The PDK used here is IHP SG13G2 with a modified .lib file: the timing, capacitance and power values were changed, while the .lef, .gds and wire RC files are unchanged. All results below are for the modified .lib, and differ from what the original PDK gives.

[config.mk]
export PLATFORM = ihp-sg13g2
export DESIGN_NAME = gamepad_input_conditioner
export DESIGN_NICKNAME = d
export VERILOG_FILES = /design/src/rtl/gamepad_input_conditioner.sv
export SDC_FILE = /design/constraint.sdc
export NUM_CORES = 1
export LEC_CHECK = 0
export ABC_AREA = 1
export BUFFER_PORTS_ARGS = -buffer_cell sg13g2_buf_4
export CAP_MARGIN = 20
export CORE_AREA = 17 17 154 143
export CTS_BUF_LIST = sg13g2_buf_8
export CTS_CLUSTER_DIAMETER = 100
export CTS_CLUSTER_SIZE = 7
export DETAILED_ROUTE_END_ITERATION = 8
export DIE_AREA = 0 0 171 160
export HOLD_SLACK_MARGIN = 0.06
export LIB_FILES = /design/modified/sg13g2_stdcell_typ_1p20V_25C.lib
export PLACE_DENSITY = 0.87
export SLEW_MARGIN = 5
export SYNTH_ARGS = -nofsm -noshare
export SYNTH_HDL_FRONTEND = slang
export SYNTH_SLANG_ARGS = --single-unit
[constraint.sdc]
create_clock -name clk -period 1.3 [get_ports clk]
set_input_delay 0.065 -clock clk [delete_from_list [all_inputs] [get_ports clk]]
set_output_delay 0.065 -clock clk [all_outputs]
set_load 0.02 [all_outputs]
[src/rtl/gamepad_input_conditioner.sv]
// gamepad_input_conditioner
//
// Conditions raw gamepad buttons before they reach the USB gamepad controller FSM.
// Each raw input first passes through a two-flop synchroniser and then a counting
// debouncer. An arbiter turns each accepted press into a one-hot pulse that lasts
// PULSE_CYCLES. Downstream logic therefore never sees two buttons high at once.
// While a button stays held, the arbiter can optionally re-pulse it (auto-repeat).
//
// Ports:
//   clk           system clock
//   reset         synchronous, active-high reset
//   raw_mode_i    raw mode switch (async, bouncing)
//   raw_*_i       raw buttons L,R,U,D,A,B,X,Y (async, bouncing)
//   mode_o        synchronised and debounced mode level
//   L_o..Y_o      conditioned buttons; at most one of the eight is high in any cycle
//   busy_o        high whenever the arbiter is not idle
//   drop_cnt_o    saturating count of button rises discarded while the arbiter was busy
module gamepad_input_conditioner #(
    parameter int DEBOUNCE_CYCLES = 16,
    parameter int PULSE_CYCLES    = 2,
    parameter int REPEAT_CYCLES   = 0
) (
    input  logic       clk,
    input  logic       reset,
    input  logic       raw_mode_i,
    input  logic       raw_L_i,
    input  logic       raw_R_i,
    input  logic       raw_U_i,
    input  logic       raw_D_i,
    input  logic       raw_A_i,
    input  logic       raw_B_i,
    input  logic       raw_X_i,
    input  logic       raw_Y_i,
    output logic       mode_o,
    output logic       L_o,
    output logic       R_o,
    output logic       U_o,
    output logic       D_o,
    output logic       A_o,
    output logic       B_o,
    output logic       X_o,
    output logic       Y_o,
    output logic       busy_o,
    output logic [7:0] drop_cnt_o
);

    localparam int NIN = 9;
    localparam int CW  = $clog2(DEBOUNCE_CYCLES + 1);
    localparam int PW  = (PULSE_CYCLES > 1) ? $clog2(PULSE_CYCLES) : 1;
    localparam int RW  = (REPEAT_CYCLES > 1) ? $clog2(REPEAT_CYCLES) : 1;
    localparam logic [CW-1:0] DB_LAST = CW'(DEBOUNCE_CYCLES - 1);
    localparam logic [PW-1:0] P_LAST  = PW'(PULSE_CYCLES - 1);
    localparam logic [RW-1:0] R_LAST  = RW'((REPEAT_CYCLES > 0) ? REPEAT_CYCLES - 1 : 0);

    typedef enum logic [1:0] {IDLE, ACTIVE, HOLD, RELEASE} state_t;

    // Bit order: 0..7 = L,R,U,D,A,B,X,Y. The lowest index wins arbitration. Bit 8 is mode.
    logic [NIN-1:0] rawVec;
    logic [NIN-1:0] sync1_q, sync2_q;
    logic [NIN-1:0] db_q, db_d;
    logic [CW-1:0]  dbCnt_q [NIN];
    logic [CW-1:0]  dbCnt_d [NIN];
    logic [7:0]     rise_q, rise_d;

    state_t         state_q, state_d;
    logic [2:0]     sel_q, sel_d;
    logic [PW-1:0]  pcnt_q, pcnt_d;
    logic [RW-1:0]  hcnt_q, hcnt_d;
    logic [7:0]     btnOut_q, btnOut_d;
    logic           busy_q, busy_d;
    logic           mode_q;
    logic [7:0]     dropCnt_q, dropCnt_d;

    logic [2:0]     pick;
    logic [3:0]     riseCount;
    logic [3:0]     dropInc;
    logic [8:0]     dropSum;

    assign rawVec = {raw_mode_i, raw_Y_i, raw_X_i, raw_B_i, raw_A_i,
                     raw_D_i, raw_U_i, raw_R_i, raw_L_i};

    // Two-flop synchroniser for every raw input.
    always_ff @(posedge clk) begin
        if (reset) begin
            sync1_q <= '0;
            sync2_q <= '0;
        end else begin
            sync1_q <= rawVec;
            sync2_q <= sync1_q;
        end
    end

    // Debounce: count consecutive cycles in which the synced value disagrees with the
    // debounced value. Any agreement restarts the count. On the last count, the debounced
    // value flips and the counter clears. rise_d flags a 0->1 flip of a button, which is
    // registered so that the flag lasts exactly one cycle.
    always_comb begin
        for (int i = 0; i < NIN; i++) begin
            dbCnt_d[i] = '0;
            db_d[i]    = db_q[i];
            if (sync2_q[i] != db_q[i]) begin
                if (dbCnt_q[i] == DB_LAST) begin
                    db_d[i] = ~db_q[i];
                end else begin
                    dbCnt_d[i] = dbCnt_q[i] + 1'b1;
                end
            end
        end
        rise_d = db_d[7:0] & ~db_q[7:0];
    end

    always_ff @(posedge clk) begin
        if (reset) begin
            db_q   <= '0;
            rise_q <= '0;
            for (int i = 0; i < NIN; i++) begin
                dbCnt_q[i] <= '0;
            end
        end else begin
            db_q   <= db_d;
            rise_q <= rise_d;
            for (int i = 0; i < NIN; i++) begin
                dbCnt_q[i] <= dbCnt_d[i];
            end
        end
    end

    // Arbiter selection logic. The winner is the lowest-index rise. Every other rise in
    // the same cycle is dropped, and while the arbiter is busy every rise is dropped.
    // The drop counter saturates at 8'hFF.
    always_comb begin
        pick      = 3'd0;
        riseCount = 4'd0;
        for (int i = 7; i >= 0; i--) begin
            if (rise_q[i]) begin
                pick = 3'(i);
            end
        end
        for (int i = 0; i < 8; i++) begin
            riseCount = riseCount + {3'd0, rise_q[i]};
        end
        if (state_q != IDLE) begin
            dropInc = riseCount;
        end else if (riseCount != 4'd0) begin
            dropInc = riseCount - 4'd1;
        end else begin
            dropInc = 4'd0;
        end
        dropSum   = {1'b0, dropCnt_q} + {5'd0, dropInc};
        dropCnt_d = dropSum[8] ? 8'hFF : dropSum[7:0];
    end

    // Arbiter next-state logic. In HOLD, a released selected button takes priority over
    // the repeat timer. The one-hot outputs and busy are registered from the next state,
    // so they change on the same edge as the state.
    always_comb begin
        state_d = state_q;
        sel_d   = sel_q;
        pcnt_d  = pcnt_q;
        hcnt_d  = hcnt_q;
        case (state_q)
            IDLE: begin
                if (rise_q != 8'd0) begin
                    sel_d   = pick;
                    pcnt_d  = '0;
                    state_d = ACTIVE;
                end
            end
            ACTIVE: begin
                if (pcnt_q == P_LAST) begin
                    hcnt_d  = '0;
                    state_d = HOLD;
                end else begin
                    pcnt_d = pcnt_q + 1'b1;
                end
            end
            HOLD: begin
                if (!db_q[sel_q]) begin
                    state_d = (db_q[7:0] != 8'd0) ? RELEASE : IDLE;
                end else if (REPEAT_CYCLES != 0) begin
                    if (hcnt_q == R_LAST) begin
                        pcnt_d  = '0;
                        state_d = ACTIVE;
                    end else begin
                        hcnt_d = hcnt_q + 1'b1;
                    end
                end
            end
            RELEASE: begin
                if (db_q[7:0] == 8'd0) begin
                    state_d = IDLE;
                end
            end
            default: state_d = IDLE;
        endcase
        btnOut_d = (state_d == ACTIVE) ? (8'd1 << sel_d) : 8'd0;
        busy_d   = (state_d != IDLE);
    end

    // Arbiter and output registers. The mode flop adds one stage after its debouncer,
    // which gives mode the same latency as the buttons.
    always_ff @(posedge clk) begin
        if (reset) begin
            state_q   <= IDLE;
            sel_q     <= '0;
            pcnt_q    <= '0;
            hcnt_q    <= '0;
            btnOut_q  <= '0;
            busy_q    <= 1'b0;
            mode_q    <= 1'b0;
            dropCnt_q <= '0;
        end else begin
            state_q   <= state_d;
            sel_q     <= sel_d;
            pcnt_q    <= pcnt_d;
            hcnt_q    <= hcnt_d;
            btnOut_q  <= btnOut_d;
            busy_q    <= busy_d;
            mode_q    <= db_q[8];
            dropCnt_q <= dropCnt_d;
        end
    end

    assign {Y_o, X_o, B_o, A_o, D_o, U_o, R_o, L_o} = btnOut_q;
    assign busy_o     = busy_q;
    assign mode_o     = mode_q;
    assign drop_cnt_o = dropCnt_q;

endmodule

[ihp-sg13g2_excerpts/config.mk]
# From ihp-sg13g2/config.mk (excerpt)
# A value set with ?= is a default, which the design's own settings replace.
export DONT_USE_CELLS += \
sg13g2_lgcp_1 \
sg13g2_sighold \
sg13g2_slgcp_1 \
sg13g2_dfrbp_2
export IO_PLACER_V ?= Metal2
export IO_PLACER_H ?= Metal3
export CORE_MARGIN ?= 17.5
export PLACE_DENSITY ?= 0.65
export MIN_ROUTING_LAYER    ?= Metal2
export MAX_ROUTING_LAYER    ?= Metal5
[ihp-sg13g2_excerpts/tech.lef]
# From ihp-sg13g2/lef/sg13g2_tech.lef (excerpt)
LAYER Metal2
  TYPE ROUTING ;
  DIRECTION VERTICAL ;
  PITCH 0.48 ;
  WIDTH 0.20 ;
END Metal2
LAYER Metal3
  TYPE ROUTING ;
  DIRECTION HORIZONTAL ;
  PITCH 0.42 ;
  WIDTH 0.20 ;
END Metal3
LAYER Metal4
  TYPE ROUTING ;
  DIRECTION VERTICAL ;
  PITCH 0.48 ;
  WIDTH 0.20 ;
END Metal4
LAYER Metal5
  TYPE ROUTING ;
  DIRECTION HORIZONTAL ;
  PITCH 0.42 ;
  WIDTH 0.20 ;
END Metal5
# From ihp-sg13g2/lef/sg13g2_stdcell.lef (excerpt)
SITE CoreSite
  CLASS CORE ;
  SIZE 0.48 BY 3.78 ;
END CoreSite
[ihp-sg13g2_excerpts/setRC.tcl]
# From ihp-sg13g2/setRC.tcl (excerpt)
# kohm/um and pF/um, for estimates until the routed wires are extracted.
set_layer_rc -layer Metal2 -resistance 2.53519E-03 -capacitance 1.69121E-04
set_layer_rc -layer Metal3 -resistance 1.54329E-03 -capacitance 1.82832E-04
set_layer_rc -layer Metal4 -resistance 6.31424E-04 -capacitance 1.66454E-04
set_layer_rc -layer Metal5 -resistance 6.84051E-04 -capacitance 8.57431E-05
set_wire_rc -signal -resistance 2.07259E-03 -capacitance 1.73072E-04
set_wire_rc -clock -resistance 2.48603E-03 -capacitance 1.44812E-04
[ihp-sg13g2_excerpts/modified/cells.lib]
/* modified .lib (not the original values) */
/* An excerpt, not the whole library; the values are the modified ones that the flow read. Cells:
   for some kinds of gate, the type with the most total area after synthesis (run 1). It also covers
   part of the worst setup path after synthesis (run 1). Some of that path's arcs have their delay
   table, with only the index points near the path's slews and loads. The other tables are samples,
   cut to their first index points. Other cells, attributes and tables are omitted. */
/* /design/modified/sg13g2_stdcell_typ_1p20V_25C.lib (modified) */
library (sg13g2_stdcell_typ_1p20V_25C) {
  delay_model : table_lookup;
  capacitive_load_unit (1,pf);
  leakage_power_unit : "1pW";
  time_unit : "1ns";
  voltage_unit : "1V";
  nom_voltage : 1.2;
  power_lut_template (POWER_7x7ds1) {
    variable_1 : input_transition_time;
    variable_2 : total_output_net_capacitance;
  }
  lu_table_template (TIMING_DELAY_7x7ds1) {
    variable_1 : input_net_transition;
    variable_2 : total_output_net_capacitance;
  }
  power_lut_template (passive_POWER_7x1ds1) {
    variable_1 : input_transition_time;
  }
  cell (sg13g2_a21oi_1) {
    area : 9.072;
    cell_leakage_power : 90.4368;
    pin (Y) {
      direction : "output";
      function : "!((A1*A2)+B1)";
      timing () {
        related_pin : "A1";
        timing_sense : negative_unate;
        timing_type : combinational;
        cell_rise (TIMING_DELAY_7x7ds1) {
          index_1 ("0.0186, 0.0966");
          index_2 ("0.001, 0.0234, 0.039");
          values ( \
            "0.041281, 0.157259, 0.236488", \
            "0.0639301, 0.185823, 0.265425" \
          );
        }
      }
    }
    pin (A1) {
      direction : "input";
      capacitance : 0.00331531;
    }
    pin (A2) {
      direction : "input";
      capacitance : 0.00335444;
    }
    pin (B1) {
      direction : "input";
      capacitance : 0.00316612;
    }
  }
  cell (sg13g2_and2_1) {
    area : 9.072;
    cell_leakage_power : 116.969;
    pin (X) {
      direction : "output";
      function : "(A*B)";
      timing () {
        related_pin : "A";
        timing_sense : positive_unate;
        timing_type : combinational;
        cell_rise (TIMING_DELAY_7x7ds1) {
          index_1 ("0.0186, 0.0966");
          index_2 ("0.001, 0.0234, 0.039");
          values ( \
            "0.0702754, 0.143187, 0.189512", \
            "0.104396, 0.17834, 0.224584" \
          );
        }
      }
    }
    pin (A) {
      direction : "input";
      capacitance : 0.00233916;
    }
    pin (B) {
      direction : "input";
      capacitance : 0.00233323;
    }
  }
  cell (sg13g2_buf_1) {
    area : 7.2576;
    cell_leakage_power : 155.547;
    pin (X) {
      direction : "output";
      function : "A";
    }
    pin (A) {
      direction : "input";
      capacitance : 0.00212759;
    }
  }
  cell (sg13g2_buf_4) {
    area : 14.5152;
    pin (X) {
      direction : "output";
      function : "A";
      timing () {
        related_pin : "A";
        timing_sense : positive_unate;
        timing_type : combinational;
        cell_fall (TIMING_DELAY_7x7ds1) {
          index_1 ("0.0186, 0.0966");
          index_2 ("0.001, 0.0936");
          values ( \
            "0.0387157, 0.0785205", \
            "0.061904, 0.102334" \
          );
        }
      }
    }
    pin (A) {
      direction : "input";
      capacitance : 0.00348002;
    }
  }
  cell (sg13g2_dfrbpq_1) {
    area : 48.9888;
    cell_leakage_power : 362.466;
    pin (Q) {
      direction : "output";
      function : "IQ";
      timing () {
        related_pin : "CLK";
        timing_sense : non_unate;
        timing_type : rising_edge;
        cell_rise (TIMING_DELAY_7x7ds1) {
          index_1 ("0.0186, 0.0966");
          index_2 ("0.001, 0.0234");
          values ( \
            "0.107855, 0.152874", \
            "0.133779, 0.179194" \
          );
        }
      }
    }
    pin (CLK) {
      direction : "input";
      capacitance : 0.0026035;
      internal_power () {
        rise_power (passive_POWER_7x1ds1) {
          index_1 ("0.0186, 0.0966");
          values ( \
            "0.00983165, 0.00948784" \
          );
        }
      }
    }
    pin (D) {
      direction : "input";
      capacitance : 0.00133444;
    }
    pin (RESET_B) {
      direction : "input";
      capacitance : 0.00478146;
    }
    ff (IQ,IQN) {
      clear : "RESET_B'";
      clocked_on : "CLK";
      next_state : "D";
    }
  }
  cell (sg13g2_inv_1) {
    area : 5.4432;
    cell_leakage_power : 66.7834;
    pin (Y) {
      direction : "output";
      function : "!(A)";
      internal_power () {
        related_pin : "A";
        rise_power (POWER_7x7ds1) {
          index_1 ("0.0186, 0.0966, 0.174");
          index_2 ("0.001, 0.0234, 0.039");
          values ( \
            "0.00150319, 0.001933, 0.00192709", \
            "0.00150274, 0.00169374, 0.00176963", \
            "0.00168439, 0.0016386, 0.00168445" \
          );
        }
      }
    }
    pin (A) {
      direction : "input";
      capacitance : 0.00306817;
    }
  }
  cell (sg13g2_inv_2) {
    area : 7.2576;
    pin (Y) {
      direction : "output";
      function : "!(A)";
      timing () {
        related_pin : "A";
        timing_sense : negative_unate;
        timing_type : combinational;
        cell_fall (TIMING_DELAY_7x7ds1) {
          index_1 ("0.0186, 0.0966");
          index_2 ("0.001, 0.0468");
          values ( \
            "0.012112, 0.0501668", \
            "0.0239527, 0.0820743" \
          );
        }
      }
    }
    pin (A) {
      direction : "input";
      capacitance : 0.00607212;
    }
  }
  cell (sg13g2_nand2_1) {
    area : 7.2576;
    cell_leakage_power : 117.806;
    pin (Y) {
      direction : "output";
      function : "!(A*B)";
      internal_power () {
        related_pin : "B";
        rise_power (POWER_7x7ds1) {
          index_1 ("0.0186, 0.0966");
          index_2 ("0.001, 0.0234, 0.039");
          values ( \
            "0.0017647, 0.00189817, 0.00187584", \
            "0.00162669, 0.00177502, 0.00177972" \
          );
        }
      }
    }
    pin (A) {
      direction : "input";
      capacitance : 0.00282821;
    }
    pin (B) {
      direction : "input";
      capacitance : 0.00291856;
    }
  }
  cell (sg13g2_nand2_2) {
    area : 10.8864;
    pin (Y) {
      direction : "output";
      function : "!(A*B)";
      timing () {
        related_pin : "A";
        timing_sense : negative_unate;
        timing_type : combinational;
        cell_rise (TIMING_DELAY_7x7ds1) {
          index_1 ("0.0186, 0.0966");
          index_2 ("0.001, 0.0468, 0.078");
          values ( \
            "0.0128802, 0.0546167, 0.0819416", \
            "0.0245523, 0.0814918, 0.109765" \
          );
        }
      }
      timing () {
        related_pin : "B";
        timing_sense : negative_unate;
        timing_type : combinational;
        cell_rise (TIMING_DELAY_7x7ds1) {
          index_1 ("0.0186, 0.0966");
          index_2 ("0.001, 0.0468");
          values ( \
            "0.015506, 0.0569046", \
            "0.0307268, 0.0841075" \
          );
        }
      }
    }
    pin (A) {
      direction : "input";
      capacitance : 0.00547979;
    }
    pin (B) {
      direction : "input";
      capacitance : 0.00559887;
    }
  }
  cell (sg13g2_nand3_1) {
    area : 9.072;
    pin (Y) {
      direction : "output";
      function : "!(A*B*C)";
      timing () {
        related_pin : "A";
        timing_sense : negative_unate;
        timing_type : combinational;
        cell_fall (TIMING_DELAY_7x7ds1) {
          index_1 ("0.0186, 0.0966");
          index_2 ("0.001, 0.0234, 0.039");
          values ( \
            "0.0276756, 0.113553, 0.172183", \
            "0.043735, 0.136761, 0.195725" \
          );
        }
      }
    }
    pin (A) {
      direction : "input";
      capacitance : 0.00282217;
    }
    pin (B) {
      direction : "input";
      capacitance : 0.0029493;
    }
    pin (C) {
      direction : "input";
      capacitance : 0.00291959;
    }
  }
  cell (sg13g2_nor2_1) {
    area : 7.2576;
    cell_leakage_power : 65.5096;
    pin (Y) {
      direction : "output";
      function : "!(A+B)";
      timing () {
        related_pin : "A";
        timing_sense : negative_unate;
        timing_type : combinational;
        cell_rise (TIMING_DELAY_7x7ds1) {
          index_1 ("0.0186, 0.0966");
          index_2 ("0.001, 0.0234, 0.039");
          values ( \
            "0.030622, 0.126229, 0.191768", \
            "0.0478957, 0.148949, 0.214708" \
          );
        }
      }
    }
    pin (A) {
      direction : "input";
      capacitance : 0.00398329;
    }
    pin (B) {
      direction : "input";
      capacitance : 0.00382397;
    }
  }
  cell (sg13g2_o21ai_1) {
    area : 9.072;
    cell_leakage_power : 173.497;
    pin (Y) {
      direction : "output";
      function : "!((A1+A2)*B1)";
      timing () {
        related_pin : "A1";
        timing_sense : negative_unate;
        timing_type : combinational;
        cell_rise (TIMING_DELAY_7x7ds1) {
          index_1 ("0.0186, 0.0966");
          index_2 ("0.001, 0.0234");
          values ( \
            "0.0528048, 0.176665", \
            "0.0753252, 0.202265" \
          );
        }
      }
    }
    pin (A1) {
      direction : "input";
      capacitance : 0.00461902;
    }
    pin (A2) {
      direction : "input";
      capacitance : 0.00457662;
    }
    pin (B1) {
      direction : "input";
      capacitance : 0.00439719;
    }
  }
  cell (sg13g2_or2_1) {
    area : 9.072;
    cell_leakage_power : 117.193;
    pin (X) {
      direction : "output";
      function : "(A+B)";
      timing () {
        related_pin : "A";
        timing_sense : positive_unate;
        timing_type : combinational;
        cell_rise (TIMING_DELAY_7x7ds1) {
          index_1 ("0.0186, 0.0966, 0.174");
          index_2 ("0.001, 0.0234, 0.039");
          values ( \
            "0.0501664, 0.108883, 0.147539", \
            "0.0832421, 0.142425, 0.181127", \
            "0.104572, 0.164529, 0.203195" \
          );
        }
      }
    }
    pin (A) {
      direction : "input";
      capacitance : 0.00271563;
    }
    pin (B) {
      direction : "input";
      capacitance : 0.00252683;
    }
  }
  cell (sg13g2_tiehi) {
    area : 7.2576;
    cell_leakage_power : 78.9699;
    pin (L_HI) {
      direction : "output";
      function : "1";
    }
  }
  cell (sg13g2_xnor2_1) {
    area : 14.5152;
    cell_leakage_power : 216.191;
    pin (Y) {
      direction : "output";
      function : "!(A^B)";
      timing () {
        related_pin : "A";
        timing_sense : non_unate;
        timing_type : combinational;
        cell_rise (TIMING_DELAY_7x7ds1) {
          index_1 ("0.0186, 0.0966");
          index_2 ("0.001, 0.0234");
          values ( \
            "0.0543961, 0.186415", \
            "0.0819378, 0.218583" \
          );
        }
      }
    }
    pin (A) {
      direction : "input";
      capacitance : 0.00545314;
    }
    pin (B) {
      direction : "input";
      capacitance : 0.00493566;
    }
  }
}
The following results are with the modified .lib, not the original.
; Cells and area after synthesis (run 1), for the excerpt's cell types
[synth_cell_usage]
columns = cell, count, area_um2
row1 = dfrbpq_1, 104, 5094.8
row2 = nand2_1, 101, 733.0
row3 = inv_1, 117, 636.9
row4 = nand3_1, 40, 362.9
row5 = nand2_2, 32, 348.4
row6 = nor2_1, 46, 333.8
row7 = o21ai_1, 29, 263.1
row8 = a21oi_1, 12, 108.9
row9 = inv_2, 13, 94.3
row10 = buf_1, 8, 58.1
row11 = and2_1, 6, 54.4
row12 = buf_4, 3, 43.5
row13 = xnor2_1, 3, 43.5
row14 = or2_1, 3, 27.2
row15 = tiehi, 1, 7.3
row16 = types not in the excerpt (11), 84, 863.7
row17 = total, 602, 9073.8

; Slew, load and delay along the worst setup path after synthesis (run 1)
; No wires, ideal clock.
[synth_launch]
path_type = flip-flop to flip-flop
launch_clk_at_ns = 0.0000
[synth_arcs]
columns = cell, arc, edges, input_slew_ns, output_load_pF, cell_delay_ns, t_out_ns
row1 = dfrbpq_1, CLK -> Q, rise -> rise, 0.0000, 0.0150, 0.1297, 0.1297
row2 = inv_2, A -> Y, rise -> fall, 0.0489, 0.0054, 0.0211, 0.1508
row3 = nand2_2, B -> Y, fall -> rise, 0.0138, 0.0088, 0.0216, 0.1723
row4 = nand2_1, A -> Y, rise -> fall, 0.0191, 0.0028, 0.0238, 0.1961
row5 = nand2_1, A -> Y, fall -> rise, 0.0181, 0.0057, 0.0227, 0.2189
row6 = nand3_1, A -> Y, rise -> fall, 0.0224, 0.0112, 0.0679, 0.2868
row7 = nand3_1, B -> Y, fall -> rise, 0.0732, 0.0118, 0.0534, 0.3402
row8 = nand3_1, B -> Y, rise -> fall, 0.0459, 0.0033, 0.0484, 0.3886
row9 = buf_4, A -> X, fall -> fall, 0.0348, 0.0167, 0.0503, 0.4389
row10 = nand3_1, B -> Y, fall -> rise, 0.0176, 0.0036, 0.0231, 0.4620
row11 = buf_4, A -> X, rise -> rise, 0.0228, 0.0174, 0.0536, 0.5156
row12 = nand3_1, B -> Y, rise -> fall, 0.0216, 0.0141, 0.0843, 0.5999
row13 = (+10 left out), n/a, n/a, n/a, n/a, n/a, n/a
row14 = inv_2, A -> Y, fall -> rise, 0.0292, 0.0056, 0.0189, 0.9107
row15 = nand2_2, A -> Y, rise -> fall, 0.0147, 0.0054, 0.0228, 0.9336
row16 = nand2_2, A -> Y, fall -> rise, 0.0184, 0.0105, 0.0215, 0.9551
row17 = nand2_2, A -> Y, rise -> fall, 0.0280, 0.0054, 0.0253, 0.9804
row18 = nand2_2, A -> Y, fall -> rise, 0.0192, 0.0107, 0.0218, 1.0022
row19 = nand3_1, A -> Y, rise -> fall, 0.0253, 0.0116, 0.0700, 1.0723
row20 = inv_2, A -> Y, fall -> rise, 0.0776, 0.0086, 0.0309, 1.1032
row21 = nand3_1, A -> Y, rise -> fall, 0.0250, 0.0033, 0.0380, 1.1412
row22 = buf_4, A -> X, fall -> fall, 0.0380, 0.0323, 0.0580, 1.1992
row23 = nand2_2, A -> Y, fall -> rise, 0.0246, 0.0056, 0.0181, 1.2172
row24 = nand2_2, A -> Y, rise -> fall, 0.0203, 0.0060, 0.0247, 1.2419
row25 = inv_2, A -> Y, fall -> rise, 0.0194, 0.0013, 0.0130, 1.2549
[synth_path_end]
t_arrival_ns = 1.2549
required_ns = 1.2230
path_slack_ns = -0.0319

The following results are with the modified .lib, not the original.
==> summary.md, run 1 <==
| Metric | Value |
|---|---|
| Result of the run | `finished with violations` |
| Violations in the final reports | `fanout limit, setup timing` |
| Vias in the first global route | `3877` |
| Worst hold path endpoint | `db_q[7]` |
| Metal2 routed wirelength after detailed routing | `7935 um` |
| CP Buf/Inv Count | `9` |
| Max-fanout violation count | `1` |
| Worst-case vdd ir drop | `10.67 mV` |
| Total number of vias | `3790` |
| Category of cells accounting for the largest share of critical-path delay | `simple AND/OR/NAND/NOR gates` |
| Row cnt | `32` |
| Cell depth of the worst min-delay path | `4` |
| # Max-Cap Violations | `0` |
| Core occupancy in the finished layout | `66.41%` |
| Half-perimeter wire length of the detailed placement result | `9622 um` |
| Combinational power share | `2.5%` |
| Detail Route Metal3 WL | `4423 um` |
| Number of cells produced by synthesis | `602` |
| Net Switching | `0.8195 mW` |
| Largest net degree at the start of global routing | `17` |
| Worst clock skew | `0.01109 ns` |
| Area growth from synthesis to layout | `20.68%` |
| TritonCTS buffer count | `17` |
| Total GRT Usage | `6.763%` |
| PwrDens | `536.0 mW/mm^2` |
| Non-Filler Instances | `785` |
| WL final | `12690 um` |
| Vias per Instance | `4.828` |
| Final clock period utilization by the worst path | `106.4%` |
| Highest-delay cell along the critical path | `dfrbpq_2` |
| Worst slew pin tran | `0.2020 ns` |
| Critical Path End Type | `register` |
| Antenna Diode Count | `0` |
| Fraction of power consumed by the clock network | `30.9%` |
| Library cell used as clock root buffer | `buf_8` |
| H-tree lvl count | `4` |
| Share of cells above drive strength 1 | `13.38%` |
| Number of placed instances, taps included | `738` |
| Wire length of the first global-routing pass | `22080 um` |
| Seq pwr share | `66.6%` |
| Maximum net fanout on the critical path | `6` |
| Tmin final | `1.383 ns` |
| Worst endpoint required time | `1.35 ns` |
| Global route total overflow | `0` |
| Hold path start | `reset` |
| First DRT Iteration DRCs | `166` |
| Reg2reg end | `drop_cnt_o[3]` |
| Largest stage delay, worst path | `0.13 ns` |
| Antenna Violating Nets Remaining | `0` |
| Area of the core region | `0.01649 sq mm` |
| RePlAce Congestion | `0.4845` |
| Post-synthesis area per instance | `15.07 sq um` |
| Switch share | `13.96%` |
| Count of buffers from port buffering | `28` |
| CTS tree | `done` |
| Distinct cell type count after synthesis | `26` |
| Internal power | `5.049 mW` |
| Crit path launch type | `register` |
| Setup TNS | `-0.5920 ns` |
| Post-synthesis sequential element count | `104` |
| Commonest non-fill, non-tap cells in the layout | `inv_1, tiehi, dfrbpq_1` |
| FF-to-FF path depth | `35` |
| Type of the most critical hold path | `primary input to register` |
| Detail Route Metal4 WL | `329 um` |
| Final number of setup-violating endpoints | `8` |
| Number of well-tap cells placed | `0` |
| Leakage power total | `523.8 nW` |
| Die X | `171 um` |
| Data arrival, critical path | `1.44 ns` |
| Crit Path Category | `register to register` |
| Cell mode on critical path | `nand2_2` |
| Clock transition at the registers of the reported paths | `0.02 ns` |
| I/O pin cnt | `29` |
| Remaining DRCs | `0` |
| Detailed-route wire length per cell | `16.16 um` |
| Number of antenna violations at the first check in global routing | `0` |
| DRT Pass-1 Iters | `4` |
| Clock latency of the later-clocked register in the worst-skew pair | `0.13 ns` |
| R2r startpoint | `rise_q[1]` |
| Register-to-register setup slack | `-0.08 ns` |
| Number of hold violations in the final report | `0` |
| Number of nets in the finished design | `790` |
| Number of warning messages in the yosys log | `2` |
| Most common cell after layout, fill and taps aside | `inv_1` |
| Sequential area share after synthesis | `56.15%` |
| Unrepaired setup endpoints after global routing | `true` |
| F_max | `0.7230 GHz` |
| Starting density of the core | `55.03%` |
| Slew margin rel. | `91.94%` |
| Number of fill cells | `780` |
| CTS Sinks | `104` |
| Worst-case setup margin in the final layout | `-0.08312 ns` |
| Die Outline Area | `0.02736 sq mm` |
| Area of the mapped netlist | `0.009074 sq mm` |
| Maximum buffer depth of the clock tree | `2` |
| Overall die height | `160 um` |
| Slew Limit Fails | `0` |
[cell usage after synthesis, drive strengths merged]
cell type	instances	area (sq um)
nand2	133	1081
inv	130	731.2
dfrbpq	104	5095
nor2	47	344.7
nand3	40	362.9
o21ai	29	263.1
nor2b	28	254.0
nand2b	26	241.3
buf	13	148.8
a21oi	12	108.9
nor3	8	72.58
a21o	6	76.20
and2	6	54.43
nand3b	4	50.80
nor4	4	43.55
and3	3	38.10
or2	3	27.22
xnor2	3	43.55
xor2	2	29.03
tiehi	1	7.258
[registers in the layout (all words and copies together), names as in the netlist, 3 cells and up]
register,cells
sel_q,3
drop_cnt_o,8
rise_q,8
sync1_q,9
dbCnt_q,45
btnOut_q,8
db_q,9
sync2_q,9
[kinds of logic after synthesis]
| group | share of synthesized area (%) |
|---|---|
| AOI/OAI and AO/OA | 4.939 |
| xor gates and xnor gates | 0.7998 |
| buffers and inverters | 9.698 |
| DFF | 56.15 |
| other | 0.07998 |
| and+or+nand+nor | 28.33 |
[final cells by class]
cell class	count	area [sq um]	area share (%)
clock buffers	17	401.0	3.662
repair buffers	68	800.2	7.307
flip-flops and latches	104	5098	46.56
inverters	130	731.2	6.678
clock inverters	8	43.55	0.3977
multi-input cells	354	3121	28.50
tie cells	104	754.8	6.893
[how the worst max path moves through the flow]
| stage | slack, ns | startpoint | cells past startpoint | endpoint |
|---|---|---|---|---|
| CTS | -0.05 | rise_q[1] | 31 | drop_cnt_o[3] |
| finish | -0.08 | rise_q[1] | 35 | drop_cnt_o[3] |
| global placement | 0.01 | rise_q[1] | 33 | drop_cnt_o[2] |
| detailed placement | -0.09 | rise_q[1] | 30 | drop_cnt_o[3] |
| global route | -0.19 | rise_q[1] | 33 | drop_cnt_o[4] |
| floorplan | 0.002 | rise_q[1] | 33 | drop_cnt_o[4] |
[worst register-to-register path, delay by kind of cell (launching register included)]
family | cells | stage delay, ns
buf+inv | 9 | 0.29
flops | 1 | 0.13
simple gates | 26 | 0.88
[power by group through the flow]
stage               registers (mW)  clock network [mW]  logic (mW)
finish                        3.91                1.81       0.146
detailed placement            3.93                   0       0.122
floorplan                     3.93                   0      0.0936
CTS                           3.91                1.87       0.140
global placement              3.93                   0       0.117
global route                  3.91                1.98       0.166
[metal layers]
layer / global-route usage (%) / share of wire [%] / up-vias
Metal2: 19.06 / 63 / 1569
Metal1: - / - / 2143
Metal4: 0.04858 / 2.6 / 0
Metal3: 8.969 / 35 / 78
Metal5: 0 / 0 / -
[timing repair]
item                                    CTS  global route
gates resized for setup                   3             4
pin swaps                                 9             5
endpoints found under the setup margin    8             8
hold buffers                              9             0
setup buffers                            11             2
hold endpoints to repair                  9             0
[stage by stage]
stage                     total power, mW  area (sq um)  hold WS, ns  setup WS (ns)
after floorplan                     4.021          9829       0.1280       0.002086
after global placement              4.046         10220       0.1665        0.01487
after CTS                           5.913         10920       0.1133       -0.05025
after global routing                6.051         10950       0.1378        -0.1895
final                               5.869         10950       0.1161       -0.08312
after detailed placement            4.052         10220       0.1666       -0.09351
Note: power is estimated with default switching activity, not from simulation.
==> inputs of run 2 (changes only) <==
- CORE_AREA: 17 17 154 143 -> 17 17 148 138
- DIE_AREA: 0 0 171 160 -> 0 0 165 155
- PLACE_DENSITY: 0.87 -> 0.79
- clock period: 1.3 -> 1.42 ns (I/O delays scaled with it)
The following results are with the modified .lib, not the original.
==> run 2 against run 1 <==
- the flow still finishes with violations (fanout limit, setup timing)
- clock-buffer cell count did not move
- sequential power fell by 8.4%
- non-clock buffer count fell by 9
- core utilization rose by 4.6 points
- total power fell by 8.7%
- combinational power fell by 8%
- critical path depth fell by 2
- fmax fell by 3.6%
- via count fell by 0.55%
- register-to-register slack improved by 0.07 ns
- clock power fell by 9%
==> summary.md, run 2 (synthesis results as in run 1) <==
| Metric | Value |
|---|---|
| Commonest non-fill, non-tap cells in the layout | `inv_1, tiehi, dfrbpq_1` |
| Type of the most critical hold path | `primary input to register` |
| Number of well-tap cells placed | `0 (unchanged)` |
| Number of antenna violations at the first check in global routing | `0 (unchanged)` |
| H-tree lvl count | `4 (unchanged)` |
| DRT Pass-1 Iters | `4 (unchanged)` |
| Detail Route Metal4 WL | `423 um (+29%)` |
| Overall die height | `155 um (-3.1%)` |
| Worst slack at placement | `-0.07452 ns (+0.01898 ns)` |
| Non-Filler Instances | `776 (-1.1%)` |
| Tmin final | `1.435 ns (+0.05209 ns)` |
| Global route total overflow | `0 (unchanged)` |
| Antenna Diode Count | `0 (unchanged)` |
| Largest net degree at the start of global routing | `17 (unchanged)` |
| Library cell used as clock root buffer | `buf_8` |
| Wire length of the first global-routing pass | `20830 um (-5.6%)` |
| Minimum hold slack | `0.1536 ns (+0.03742 ns)` |
| Number of placed instances, taps included | `731 (-0.95%)` |
| PnR Total Power | `5.360 mW (-8.7%)` |
| Instance area at placement | `0.01016 sq mm (-0.62%)` |
| First DRT Iteration DRCs | `193 (+16%)` |
| Data arrival, critical path | `1.49 ns (+0.05 ns)` |
| Global routing Metal2 resource utilization | `19.30% (+0.24 points)` |
| Die X | `165 um (-3.5%)` |
| Max-fanout violation count | `1 (unchanged)` |
| R2r startpoint | `rise_q[1]` |
| Count of buffers from port buffering | `28 (unchanged)` |
| Starting density of the core | `59.31% (+4.3 points)` |
| FF-to-FF path depth | `33 (-5.7%)` |
| Leakage power total | `419.4 nW (-20%)` |
| Vias in the first global route | `3724 (-3.9%)` |
| Violations in the final reports | `fanout limit, setup timing` |
| Largest stage delay, worst path | `0.13 ns (about the same)` |
| Clock latency of the later-clocked register in the worst-skew pair | `0.13 ns (about the same)` |
| Slew Limit Fails | `0 (unchanged)` |
| Routing usage on Metal3 | `9.372% (+0.40 points)` |
| Max FFs per register | `45 (unchanged)` |
| CTS tree | `done` |
| Worst endpoint required time | `1.47 ns (+0.12 ns)` |
| Reg2reg end | `drop_cnt_o[5]` |
| TritonCTS buffer count | `17 (unchanged)` |
| Remaining DRCs | `0 (unchanged)` |
| Most utilized layer in the global route result | `Metal2` |
| Final number of setup-violating endpoints | `6 (-2)` |
| Cell depth of the worst min-delay path | `3 (-1)` |
| Number of hold violations in the final report | `0 (unchanged)` |
| Metal4 global-route usage | `0.1059% (+0.057 points)` |
| Core occupancy in the finished layout | `71.02% (+4.6 points)` |
| Register-to-register setup slack | `-0.02 ns (+0.07 ns)` |
| Most common cell after layout, fill and taps aside | `inv_1` |
| Worst clock skew | `0.003918 ns (-0.007171 ns)` |
| PwrDens | `493.3 mW/mm^2 (-8.0%)` |
| Crit path launch type | `register` |
| Highest-delay cell along the critical path | `dfrbpq_2` |
| Row cnt | `31 (-3.1%)` |
| Metal2 routed wirelength after detailed routing | `7639 um (-3.7%)` |
| CTS Sinks | `104 (unchanged)` |
| Number of nets in the finished design | `781 (-1.1%)` |
| WL final | `12490 um (-1.6%)` |
| # Max-Cap Violations | `0 (unchanged)` |
| Total number of vias | `3769 (-0.55%)` |
| Die Outline Area | `0.02558 sq mm (-6.5%)` |
| Worst-case setup margin in the final layout | `-0.01522 ns (+0.06791 ns)` |
| Hold path start | `reset` |
| F_max | `0.6968 GHz (-3.6%)` |
| Area growth from synthesis to layout | `19.74%` |
| Cell mode on critical path | `nand2_2` |
| Maximum buffer depth of the clock tree | `2 (unchanged)` |
| Antenna Violating Nets Remaining | `0 (unchanged)` |
| Critical Path End Type | `register` |
| Area of the core region | `0.01530 sq mm (-7.2%)` |
| Worst hold path endpoint | `sync2_q[5]` |
| Total GRT Usage | `6.926% (+0.16 points)` |
| Share of cells above drive strength 1 | `13.14% (-0.23 points)` |
| Final Instance Area | `0.01086 sq mm (-0.78%)` |
| Unrepaired setup endpoints after global routing | `true` |
| Final clock period utilization by the worst path | `101.1% (-5.3 points)` |
| Clock transition at the registers of the reported paths | `0.02 ns (about the same)` |
| Maximum net fanout on the critical path | `6 (unchanged)` |
| Slew margin rel. | `92.17% (+0.22 points)` |
| Worst slew pin tran | `0.1964 ns (-0.005631 ns)` |
| I/O pin cnt | `29 (unchanged)` |
| Half-perimeter wire length of the detailed placement result | `9469 um (-1.6%)` |
| Detail Route Metal3 WL | `4427 um (about the same)` |
| Setup TNS | `-0.06123 ns (+0.5308 ns)` |
| RePlAce Congestion | `0.4986 (+2.9%)` |
| Worst-case vdd ir drop | `14.77 mV (+38%)` |
| Detailed-route wire length per cell | `16.10 um (-0.41%)` |
| Top reg by flops | `dbCnt_q` |
| Vias per Instance | `4.857 (+0.60%)` |
| Result of the run | `finished with violations` |
| Crit Path Category | `register to register` |
run 2: changes by cell type in the layout (fill, tap and decap cells not counted):
cell     delta
buf_2       +1
buf_4       -2
nand2_1     +2
buf_1       -8
nand2_2     -2
run 2: critical path: cells and delay by family, from the launching register on:
kind	cells	cell delay [ns]
simple gates	26	1.01
flops	1	0.13
buf+inv	7	0.22
run 2: worst max path at each step:
stage,start,end,slack [ns]
floorplan,rise_q[1],drop_cnt_o[4],0.09
global placement,rise_q[1],drop_cnt_o[2],0.04
detailed placement,rise_q[1],drop_cnt_o[4],-0.07
CTS,rise_q[1],drop_cnt_o[5],0.007
global route,rise_q[1],drop_cnt_o[5],-0.12
finish,rise_q[1],drop_cnt_o[5],-0.02
run 2: timing repair:
action / CTS / global route
pin swaps: 3 / 11
resized for setup: 1 / 8
setup buffers: 5 / 7
setup endpoints to repair: 7 / 8
endpoints found under the hold margin: 9 / 0
cloned: 0 / 0
hold buffers: 9 / 0
run 2: routing by layer:
| metal | part of all wire [%] | vias up |
|---|---|---|
| Metal5 | 0 | - |
| Metal4 | 3.4 | 0 |
| Metal3 | 35 | 87 |
| Metal2 | 61 | 1551 |
| Metal1 | - | 2131 |
run 2: final cells by class:
cell class | count | area (sq um)
clock buffers | 17 | 401.0
clock inverters | 8 | 43.55
fillers | 707 | 4434
inverters | 130 | 731.2
multi-input cells | 354 | 3114
flip-flops and latches | 104 | 5098
tie cells | 104 | 754.8
repair buffers | 59 | 722.1
run 2: report_power, final:
part / switching (mW) / internal, mW
registers: 0.00872 / 3.57
logic: 0.0736 / 0.0603
clock network: 0.654 / 0.993
==> inputs of run 3 (changes only) <==
- SKIP_CTS_REPAIR_TIMING: not set -> 1
The following results are with the modified .lib, not the original.
==> run 3 against run 2 <==
- the run still ends with fanout limit, setup timing unresolved
- cell count increased by 0.77%
- largest power group unchanged
- die area is the same
- critical endpoint unchanged
- core utilization up 0.30 points
==> summary.md, run 3 (synthesis results as in run 1) <==
| Metric | Value |
|---|---|
| Critical Path End Type | `register` |
| Number of antenna violations at the first check in global routing | `0 (unchanged)` |
| Clock transition at the registers of the reported paths | `0.02 ns (about the same)` |
| Worst-case vdd ir drop | `14.84 mV (+0.46%)` |
| Antenna Diode Count | `0 (unchanged)` |
| F_max | `0.6684 GHz (-4.1%)` |
| Wire length of the first global-routing pass | `20420 um (-2.0%)` |
| Total number of vias | `3790 (+0.56%)` |
| Slew Limit Fails | `0 (unchanged)` |
| Max-fanout violation count | `1 (unchanged)` |
| Detail Route Metal3 WL | `4413 um (-0.32%)` |
| Highest-delay cell along the critical path | `dfrbpq_2` |
| PnR Total Power | `5.359 mW (about the same)` |
| Instance area at placement | `0.01016 sq mm (unchanged)` |
| Vias per Instance | `4.847 (-0.21%)` |
| Starting density of the core | `59.31% (unchanged)` |
| Minimum hold slack | `0.1531 ns (-0.0004430 ns)` |
| Die X | `165 um (unchanged)` |
| # Max-Cap Violations | `0 (unchanged)` |
| DRT Pass-1 Iters | `4 (unchanged)` |
| Vias in the first global route | `3671 (-1.4%)` |
| Largest stage delay, worst path | `0.13 ns (about the same)` |
| Maximum buffer depth of the clock tree | `2 (unchanged)` |
| Global route total overflow | `0 (unchanged)` |
| Crit Path Category | `register to register` |
| RePlAce Congestion | `0.4986 (unchanged)` |
| Commonest non-fill, non-tap cells in the layout | `inv_1, tiehi, dfrbpq_1` |
| Maximum net fanout on the critical path | `4 (-2)` |
| Die Outline Area | `0.02558 sq mm (unchanged)` |
| Max FFs per register | `45 (unchanged)` |
| First DRT Iteration DRCs | `196 (+1.6%)` |
| Row cnt | `31 (unchanged)` |
| Non-Filler Instances | `782 (+0.77%)` |
| Slew margin rel. | `92.17% (about the same)` |
| Antenna Violating Nets Remaining | `0 (unchanged)` |
| Worst endpoint required time | `1.47 ns (about the same)` |
| Number of nets in the finished design | `787 (+0.77%)` |
| Number of hold violations in the final report | `0 (unchanged)` |
| Largest net degree at the start of global routing | `17 (unchanged)` |
| Overall die height | `155 um (unchanged)` |
| Tmin final | `1.496 ns (+0.06093 ns)` |
| Worst slew pin tran | `0.1963 ns (-0.0001488 ns)` |
| Metal2 routed wirelength after detailed routing | `7697 um (+0.76%)` |
| Top reg by flops | `dbCnt_q` |
| Most common cell after layout, fill and taps aside | `inv_1` |
| Unrepaired setup endpoints after global routing | `true` |
| I/O pin cnt | `29 (unchanged)` |
| Leakage power total | `417.9 nW (-0.38%)` |
| Type of the most critical hold path | `primary input to register` |
| TritonCTS buffer count | `17 (unchanged)` |
| H-tree lvl count | `4 (unchanged)` |
| Violations in the final reports | `fanout limit, setup timing` |
| Detail Route Metal4 WL | `457 um (+8.0%)` |
| Area growth from synthesis to layout | `20.24%` |
| Remaining DRCs | `0 (unchanged)` |
| Final clock period utilization by the worst path | `105.4% (+4.3 points)` |
| Data arrival, critical path | `1.55 ns (+0.06 ns)` |
| Cell mode on critical path | `nand2_2` |
| Detailed-route wire length per cell | `16.07 um (-0.16%)` |
| Half-perimeter wire length of the detailed placement result | `9469 um (unchanged)` |
| Worst-case setup margin in the final layout | `-0.07615 ns (-0.06093 ns)` |
| Total GRT Usage | `6.782% (-0.14 points)` |
| Result of the run | `finished with violations` |
| Crit path launch type | `register` |
| Share of cells above drive strength 1 | `13.04% (-0.10 points)` |
| Number of well-tap cells placed | `0 (unchanged)` |
| CTS tree | `done` |
| Clock latency of the later-clocked register in the worst-skew pair | `0.13 ns (about the same)` |
| WL final | `12570 um (+0.62%)` |
| Final number of setup-violating endpoints | `6 (unchanged)` |
| Worst clock skew | `0.003774 ns (-0.0001441 ns)` |
| Final Instance Area | `0.01091 sq mm (+0.42%)` |
| Area of the core region | `0.01530 sq mm (unchanged)` |
| Number of placed instances, taps included | `731 (unchanged)` |
| Count of buffers from port buffering | `28 (unchanged)` |
| Core occupancy in the finished layout | `71.31% (+0.30 points)` |
| CTS Sinks | `104 (unchanged)` |
| PwrDens | `491.2 mW/mm^2 (-0.42%)` |
| Library cell used as clock root buffer | `buf_8` |
[run 3: cell types whose count changed in the layout (fill, tap and decap cells not counted)]
cell | previous run | this run
buf_1 | 20 | 27
buf_2 | 1 | 0
nand2_1 | 95 | 94
nand2_2 | 38 | 39
[run 3: area by class of cell]
type | count | area (sq um)
multi-input combinational | 354 | 3117
clock inverter | 8 | 43.55
sequential | 104 | 5098
fill | 699 | 4389
timing repair buffer | 65 | 763.9
inverter | 130 | 731.2
tie | 104 | 754.8
clock buffer | 17 | 401.0
[run 3: final timing paths]
check / endpoint / cells past startpoint / start / slack, ns
hold / removal: sync2_q[5] / 3 / reset / 0.15
setup / recovery: drop_cnt_o[5] / 34 / rise_q[1] / -0.08
hold reg to reg: sync2_q[7] / 1 / sync1_q[7] / 0.18
setup reg to reg: drop_cnt_o[5] / 34 / rise_q[1] / -0.08
[run 3: report_power, final]
| part | switching [mW] | total (mW) | internal, mW |
|---|---|---|---|
| clock network | 0.654 | 1.65 | 0.993 |
| logic | 0.0735 | 0.134 | 0.0603 |
| registers | 0.00872 | 3.58 | 3.57 |
[run 3: critical path, delay by kind of cell, from the launching register on]
| kind | cells | cell delay [ns] |
|---|---|---|
| buffers and inverters | 9 | 0.34 |
| and+or+nand+nor | 25 | 0.96 |
| DFF | 1 | 0.13 |
[run 3: metal layers]
| layer | vias to the layer above | share of wire [%] | GRT usage [%] |
|---|---|---|---|
| Metal1 | 2141 | - | - |
| Metal4 | 0 | 3.6 | 0.1059 |
| Metal3 | 95 | 35 | 9.317 |
| Metal2 | 1554 | 61 | 18.71 |
| Metal5 | - | 0 | 0 |
[run 3: per-stage QoR]
stage	TNS, ns	setup slack (ns)
after floorplan	0	0.08814
after global placement	0	0.04266
after detailed placement	-0.4377	-0.07452
after CTS	-0.4609	-0.08219
after global routing	-1.021	-0.1654
final	-0.2547	-0.07615
